**src/rtl/gpio_bank_pkg.sv**
```systemverilog
// Shared definitions for the gpio_bank slice: register word offsets,
// pin mode and edge-select encodings, and the edge-match helper.
package gpio_bank_pkg;

    // Register word offsets, decoded from wraddr[4:2]
    localparam logic [2:0] GPIO_CTRL_OFS = 3'd0;
    localparam logic [2:0] GPIO_DATA_OFS = 3'd1;
    localparam logic [2:0] GPIO_EDGE_OFS = 3'd2;
    localparam logic [2:0] GPIO_PEND_OFS = 3'd3;
    localparam logic [2:0] GPIO_DBNC_OFS = 3'd4;

    // Per-pin mode held in CTRL
    typedef enum logic [1:0] {
        GPIO_MODE_OFF = 2'b00,
        GPIO_MODE_OUT = 2'b01,
        GPIO_MODE_IN  = 2'b10,
        GPIO_MODE_IRQ = 2'b11
    } gpio_mode_e;

    // Per-pin edge select held in EDGE
    typedef enum logic [1:0] {
        GPIO_EDGE_NONE = 2'b00,
        GPIO_EDGE_RISE = 2'b01,
        GPIO_EDGE_FALL = 2'b10,
        GPIO_EDGE_BOTH = 2'b11
    } gpio_edge_e;

    // True when the observed transition matches the selected edge type
    function automatic logic edge_hit(input logic [1:0] edge_sel,
                                      input logic       rise,
                                      input logic       fall);
        logic hit_s;
        case (gpio_edge_e'(edge_sel))
            GPIO_EDGE_NONE: hit_s = 1'b0;
            GPIO_EDGE_RISE: hit_s = rise;
            GPIO_EDGE_FALL: hit_s = fall;
            GPIO_EDGE_BOTH: hit_s = rise | fall;
            default:        hit_s = 1'b0;
        endcase
        return hit_s;
    endfunction

endpackage

```
**src/rtl/gpio_in_cond.sv**
```systemverilog
// Per-pin input conditioning: 2-flop synchroniser, optional debounce
// (built only when GPIO_DEBOUNCE_EN is defined), prev flop and
// rise/fall detection on the conditioned value.
module gpio_in_cond
    import gpio_bank_pkg::*;
#(
    parameter int DBNC_W = 16
) (
    input  logic              clk,
    input  logic              rst,
    input  logic              pin_raw,
    input  logic [DBNC_W-1:0] dbnc,
    output logic              cond,
    output logic              rise,
    output logic              fall
);

    logic sync1_r;
    logic sync2_r;
    logic prev_r;
    logic cond_s;

    // Two-flop synchroniser for the asynchronous pad input
    always_ff @(posedge clk) begin
        if (rst) begin
            sync1_r <= 1'b0;
            sync2_r <= 1'b0;
        end else begin
            sync1_r <= pin_raw;
            sync2_r <= sync1_r;
        end
    end

`ifdef GPIO_DEBOUNCE_EN
    logic              cond_r;
    logic [DBNC_W-1:0] cnt_r;

    // Debounce: sync2 must disagree with cond for dbnc+1 cycles before cond follows
    always_ff @(posedge clk) begin
        if (rst) begin
            cond_r <= 1'b0;
            cnt_r  <= '0;
        end else if (sync2_r == cond_r) begin
            cnt_r  <= '0;
        end else if (cnt_r == dbnc) begin
            cond_r <= sync2_r;
            cnt_r  <= '0;
        end else begin
            cnt_r  <= cnt_r + DBNC_W'(1);
        end
    end

    assign cond_s = cond_r;
`else
    logic unused_dbnc_s;

    assign cond_s        = sync2_r;
    assign unused_dbnc_s = ^dbnc;
`endif

    // Previous conditioned value, tracked in every mode
    always_ff @(posedge clk) begin
        if (rst) begin
            prev_r <= 1'b0;
        end else begin
            prev_r <= cond_s;
        end
    end

    assign cond = cond_s;
    assign rise = cond_s & ~prev_r;
    assign fall = ~cond_s & prev_r;

endmodule

```
**src/rtl/gpio_bank.sv**
```systemverilog
// gpio_bank: parametrised GPIO controller behind the RIB slave port.
// Registers CTRL/DATA/EDGE/PEND/DBNC, edge interrupts with W1C pending bits.
// Optional per-pin debounce is enabled by defining GPIO_DEBOUNCE_EN.
module gpio_bank
    import gpio_bank_pkg::*;
#(
    parameter int GPIO_NUM = 2,
    parameter int DBNC_W   = 16
) (
    input  logic                clk,
    input  logic                rst,
    input  logic                we,
    input  logic [31:0]         wraddr,
    input  logic [31:0]         wdata,
    output logic [31:0]         rdata,
    input  logic [GPIO_NUM-1:0] gpio_i,
    output logic [GPIO_NUM-1:0] gpio_o,
    output logic [GPIO_NUM-1:0] gpio_oe,
    output logic                irq
);

    localparam int CW = 2 * GPIO_NUM;

    logic [CW-1:0]       ctrl_r;
    logic [CW-1:0]       ctrl_nxt_s;
    logic [CW-1:0]       edge_sel_r;
    logic [GPIO_NUM-1:0] out_r;
    logic [GPIO_NUM-1:0] oe_r;
    logic [GPIO_NUM-1:0] oe_nxt_s;
    logic [GPIO_NUM-1:0] pend_r;
    logic [GPIO_NUM-1:0] pend_nxt_s;
    logic [GPIO_NUM-1:0] pend_set_s;
    logic [GPIO_NUM-1:0] pend_clr_s;
    logic [GPIO_NUM-1:0] irq_en_s;
    logic [GPIO_NUM-1:0] cond_s;
    logic [GPIO_NUM-1:0] rise_s;
    logic [GPIO_NUM-1:0] fall_s;
    logic                irq_r;
    logic                irq_nxt_s;
    logic [DBNC_W-1:0]   dbnc_s;
    logic [31:0]         rdata_s;
    logic [2:0]          ofs_s;
    logic                wr_ctrl_s;
    logic                wr_data_s;
    logic                wr_edge_s;
    logic                wr_pend_s;
    logic                unused_s;

    assign ofs_s     = wraddr[4:2];
    assign wr_ctrl_s = we && (ofs_s == GPIO_CTRL_OFS);
    assign wr_data_s = we && (ofs_s == GPIO_DATA_OFS);
    assign wr_edge_s = we && (ofs_s == GPIO_EDGE_OFS);
    assign wr_pend_s = we && (ofs_s == GPIO_PEND_OFS);

    // Address bits above/below the word index are decoded by the interconnect
    assign unused_s = ^{wraddr[31:5], wraddr[1:0], wdata};

`ifdef GPIO_DEBOUNCE_EN
    logic [DBNC_W-1:0] dbnc_r;

    // Debounce threshold register
    always_ff @(posedge clk) begin
        if (rst) begin
            dbnc_r <= '0;
        end else if (we && (ofs_s == GPIO_DBNC_OFS)) begin
            dbnc_r <= wdata[DBNC_W-1:0];
        end else begin
            dbnc_r <= dbnc_r;
        end
    end

    assign dbnc_s = dbnc_r;
`else
    assign dbnc_s = '0;
`endif

    // One conditioning lane per pin
    for (genvar k = 0; k < GPIO_NUM; k++) begin : g_pin
        gpio_in_cond #(
            .DBNC_W (DBNC_W)
        ) u_in_cond (
            .clk     (clk),
            .rst     (rst),
            .pin_raw (gpio_i[k]),
            .dbnc    (dbnc_s),
            .cond    (cond_s[k]),
            .rise    (rise_s[k]),
            .fall    (fall_s[k])
        );
    end

    // Next-state for CTRL, PEND and the registered oe/irq outputs
    always_comb begin
        ctrl_nxt_s = ctrl_r;
        pend_clr_s = '0;
        pend_set_s = '0;
        oe_nxt_s   = '0;
        irq_en_s   = '0;
        if (wr_ctrl_s) begin
            ctrl_nxt_s = wdata[CW-1:0];
        end else begin
            ctrl_nxt_s = ctrl_r;
        end
        if (wr_pend_s) begin
            pend_clr_s = wdata[GPIO_NUM-1:0];
        end else begin
            pend_clr_s = '0;
        end
        for (int k = 0; k < GPIO_NUM; k++) begin
            pend_set_s[k] = (gpio_mode_e'(ctrl_r[2*k +: 2]) == GPIO_MODE_IRQ) &&
                            edge_hit(edge_sel_r[2*k +: 2], rise_s[k], fall_s[k]);
            oe_nxt_s[k]   = (gpio_mode_e'(ctrl_nxt_s[2*k +: 2]) == GPIO_MODE_OUT);
            irq_en_s[k]   = (gpio_mode_e'(ctrl_nxt_s[2*k +: 2]) == GPIO_MODE_IRQ);
        end
        // A new edge beats a concurrent W1C of the same bit
        pend_nxt_s = (pend_r & ~pend_clr_s) | pend_set_s;
        irq_nxt_s  = |(pend_nxt_s & irq_en_s);
    end

    // Register file and registered pad/interrupt outputs
    always_ff @(posedge clk) begin
        if (rst) begin
            ctrl_r     <= '0;
            edge_sel_r <= '0;
            out_r      <= '0;
            pend_r     <= '0;
            oe_r       <= '0;
            irq_r      <= 1'b0;
        end else begin
            ctrl_r     <= ctrl_nxt_s;
            pend_r     <= pend_nxt_s;
            oe_r       <= oe_nxt_s;
            irq_r      <= irq_nxt_s;
            if (wr_edge_s) begin
                edge_sel_r <= wdata[CW-1:0];
            end else begin
                edge_sel_r <= edge_sel_r;
            end
            if (wr_data_s) begin
                out_r <= wdata[GPIO_NUM-1:0];
            end else begin
                out_r <= out_r;
            end
        end
    end

    // Zero-wait-state read mux on the current (pre-edge) register state
    always_comb begin
        rdata_s = '0;
        case (ofs_s)
            GPIO_CTRL_OFS: rdata_s = 32'(ctrl_r);
            GPIO_DATA_OFS: begin
                for (int k = 0; k < GPIO_NUM; k++) begin
                    case (gpio_mode_e'(ctrl_r[2*k +: 2]))
                        GPIO_MODE_OFF: rdata_s[k] = 1'b0;
                        GPIO_MODE_OUT: rdata_s[k] = out_r[k];
                        GPIO_MODE_IN:  rdata_s[k] = cond_s[k];
                        GPIO_MODE_IRQ: rdata_s[k] = cond_s[k];
                        default:       rdata_s[k] = 1'b0;
                    endcase
                end
            end
            GPIO_EDGE_OFS: rdata_s = 32'(edge_sel_r);
            GPIO_PEND_OFS: rdata_s = 32'(pend_r);
            GPIO_DBNC_OFS: rdata_s = 32'(dbnc_s);
            default:       rdata_s = '0;
        endcase
    end

    assign rdata   = rdata_s;
    assign gpio_o  = out_r;
    assign gpio_oe = oe_r;
    assign irq     = irq_r;

endmodule

```
**config.mk**
```make
export PLATFORM = asap7
export DESIGN_NAME = gpio_bank
export DESIGN_NICKNAME = d
export VERILOG_FILES = /design/src/rtl/gpio_bank_pkg.sv /design/src/rtl/gpio_in_cond.sv /design/src/rtl/gpio_bank.sv
export SDC_FILE = /design/constraint.sdc
export NUM_CORES = 1
export LEC_CHECK = 0
export ABC_AREA = 1
export BUFFER_PORTS_ARGS = -buffer_cell BUFx2_ASAP7_75t_R
export CAP_MARGIN = 25
export CORE_ASPECT_RATIO = 1.75
export CORE_MARGIN = 2.5
export CORE_UTILIZATION = 40
export CORNER = TC
export CTS_BUF_LIST = BUFx4_ASAP7_75t_R BUFx8_ASAP7_75t_R
export DETAILED_ROUTE_END_ITERATION = 10
export PLACE_DENSITY = 0.83
export SLEW_MARGIN = 20
export SYNTH_ARGS = -nofsm -noshare
export SYNTH_HDL_FRONTEND = slang
export SYNTH_HIERARCHICAL = 1
export SYNTH_MINIMUM_KEEP_SIZE = 0
export SYNTH_SLANG_ARGS = --single-unit
```
**constraint.sdc**
```tcl
# times in ps, capacitances in fF
create_clock -name clk -period 202 [get_ports clk]
set_input_delay 0 -clock clk [delete_from_list [all_inputs] [get_ports clk]]
set_output_delay 0 -clock clk [all_outputs]
set_load 5 [all_outputs]
```
==> reports/qor.yml <==
run_status:
  status: "finished, violations left"
  violations: "setup timing"
clocking:
  htreeDepth: 1
  clk_latency_ps: 52
  tritoncts: "done"
  cts.path.max_buffers: 2
  cts_buffers: 3
  cts.reportedPaths.clkPinSlew_ps: 22
  clock_sinks: 21
  cts_root_buf: "BUFx4"
finish:
  fin_cells: 276
  final_common_cell: "BUFx2"
  most-common-layout-cells: "BUFx2, TIELOx1, INVx1, DFFHQNx1, NOR2x1"
  drive_above_1_share_pct: 37.74
  design_area_um2: 23.65
  syn_to_final_growth_pct: 27.21
  layout.nets: 282
  diodes: 0
min_path:
  hp-class: "in2reg"
  hold_start: "wdata[1]"
synthesis:
  post_synth_num_cell_types: 25
  seq_area_frac_synth_pct: 32.94
  ys_ff_latch: 21
  syn_inst: 161
  synth_area_um2: 18.59
  synth_warnings: 34
  syn-mean-instance-area_um2: 0.1155
drt:
  postRouteAntennaNets: 0
  first_pass_iters: 2
  via_per_inst: 4.634
  wire_per_inst_um: 1.442
  vias: 1279
  drc_errors: 0
  drt_iter0_drc: 16
  drt_wl_total_um: 398
power_and_ir_drop:
  pwr-share-clk_pct: 27.4
  power_leakage_nw: 19.82
  p_seq_share_pct: 49.6
  p_total_uw: 261.1
  switching_power_uw: 80.64
  max-vdd-ir-drop_mv: 4.475
  power_density_nw_per_um2: 11040
  p_comb_share_pct: 23.0
  sw_frac_of_total_pct: 30.88
  power.internal_uw: 180.5
floorplan:
  rows: 32
  die_width_um: 10.15
  initial_core_util_pct: 42.39
  core_um2: 43.86
  dieArea_um2: 142.3
  die_y_um: 14.02
  io_pins: 106
critical_path:
  arrival_ps: 211
  reg2reg_from: "ctrl_r[0]$_SDFF_PP0_"
  path_max_fanout: 2
  required_ps: 202
  crit_type: "reg2out"
  endpoint_kind: "output port"
  startpoint_type: "flip-flop"
  crit_start: "ctrl_r[0]$_SDFF_PP0_"
grt:
  grt_start_max_net_pins: 12
  grt_util_all_layers_pct: 3.270
  grt_pass1_wl_um: 597
  overflow: 0
  first_global_vias: 1281
placement:
  place_inst: 243
  port_buffers: 20
  dpl_cell_area_um2: 20.92
  dp_hpwl_um: 333.9
  gp_congestion: 0.4624
sta:
  rsz0062_at_grt: "true"
  final_max_slew_viol_count: 0
  fmax_mhz: 4734
  fin_skew_ps: 2.396
  worst_pin_slew_ps: 84.23
  finalSetupTns_ps: -15.06
  finalCriticalPeriod_ps: 211.2
  timing.final.crit_share_pct: 104.6
  slew_headroom_pct: 73.68
  setup_viol: 2
  setup_ws_ps: -9.232
  hold_viol_final: 0
job:
  cap_violations: 0
## critical path, cell delays in order (launching register included)
cell,delay [ps]
DFFHQNx1,63
INVx2,14
AND3x1,25
AO21x1,16
AO21x1,18
BUFx3,23
## stage by stage
step / setup slack [ps] / hold WS (ps) / util (%)
2_1_floorplan: 17.21 / -4.500 / -
3_3_place_gp: 8.833 / 20.30 / 47.71
3_5_place_dp: 9.543 / 20.65 / 47.71
4_1_cts: -6.793 / 0.1697 / 53.52
5_1_grt: -15.57 / 0.4464 / 53.92
6_report: -9.232 / 0.1325 / 53.92
## Yosys cell counts, drive strengths merged
cell type | count | area share, %
AND4 | 1 | 0.63
DFFHQN | 21 | 33
NAND3 | 6 | 5.2
OA211 | 6 | 3.8
AOI21 | 2 | 1.3
AO22 | 1 | 0.71
OR3 | 2 | 0.94
AO21 | 5 | 2.4
INV | 29 | 7.6
NOR2 | 21 | 11
AND2 | 3 | 1.4
TIELO | 1 | 0.24
OAI21 | 7 | 4.4
BUF | 30 | 12
AO32 | 2 | 1.3
NOR3 | 2 | 2.4
NAND2 | 19 | 10
AND3 | 3 | 1.4
## area by class of cell
| type | instances | area [um^2] |
|---|---|---|
| Tie cell | 28 | 1.225 |
| Timing Repair Buffer | 50 | 3.835 |
| Tap cell | 64 | 1.866 |
| Fill cell | 224 | 20.21 |
| Multi-Input combinational cell | 80 | 8.748 |
| Clock buffer | 4 | 0.4082 |
| Sequential cell | 21 | 6.124 |
| Inverter | 29 | 1.443 |
## what timing repair did
item,in CTS,in global routing
gates resized for setup,4,0
endpoints found under the setup margin,2,2
hold buffers,19,0
hold endpoints to repair,19,0
pin swaps,5,3
setup buffers,8,2
## layer usage
layer,wire (um),part of all wire [%],global-route usage [%]
M2,131,33,5.245
M3,192,48,6.953
M4,50,13,1.996
M5,23,5.8,1.715
M6,0,0,0
M7,0,0,0
## logic make-up (layout without fill, tap and decap cells)
logic type | Yosys count | count (layout) | synth area share (%)
other | 1 | 28 | 0.2353
AND/OR/NAND/NOR | 57 | 57 | 33.33
flip-flops | 21 | 21 | 32.94
buffers and inverters | 59 | 83 | 19.76
AO/OA/AOI/OAI | 23 | 23 | 13.73
## power by group through the flow
stage | clock network (mW) | registers (mW) | logic [mW]
floorplan | 0 | 0.135 | 0.0486
detailed placement | 0 | 0.135 | 0.0501
CTS | 0.0716 | 0.129 | 0.0589
finish | 0.0714 | 0.130 | 0.0601
global route | 0.0749 | 0.130 | 0.0633
global placement | 0 | 0.135 | 0.0498
## state kept, by name, summed over array words and instances (netlist names)
register / cells
irq: 1
edge_sel_r: 4
gpio_o: 2
ctrl_r: 4
gpio_oe: 2
g_pin.u_in_cond/cond: 2
pend_r: 2
g_pin.u_in_cond/prev_r: 2
g_pin.u_in_cond/sync1_r: 2
## final timing paths
kind                                        end  slack [ps]  cells after the start
max reg2reg                      irq$_SDFF_PP0_           2                      8
min                       gpio_oe[0]$_SDFF_PP0_         0.1                      4
max                                    rdata[0]          -9                      5
min reg2reg  g_pin[1].u_in_cond/cond$_SDFF_PP0_          50                      1
No activity file was read; power rests on OpenSTA's default activity.
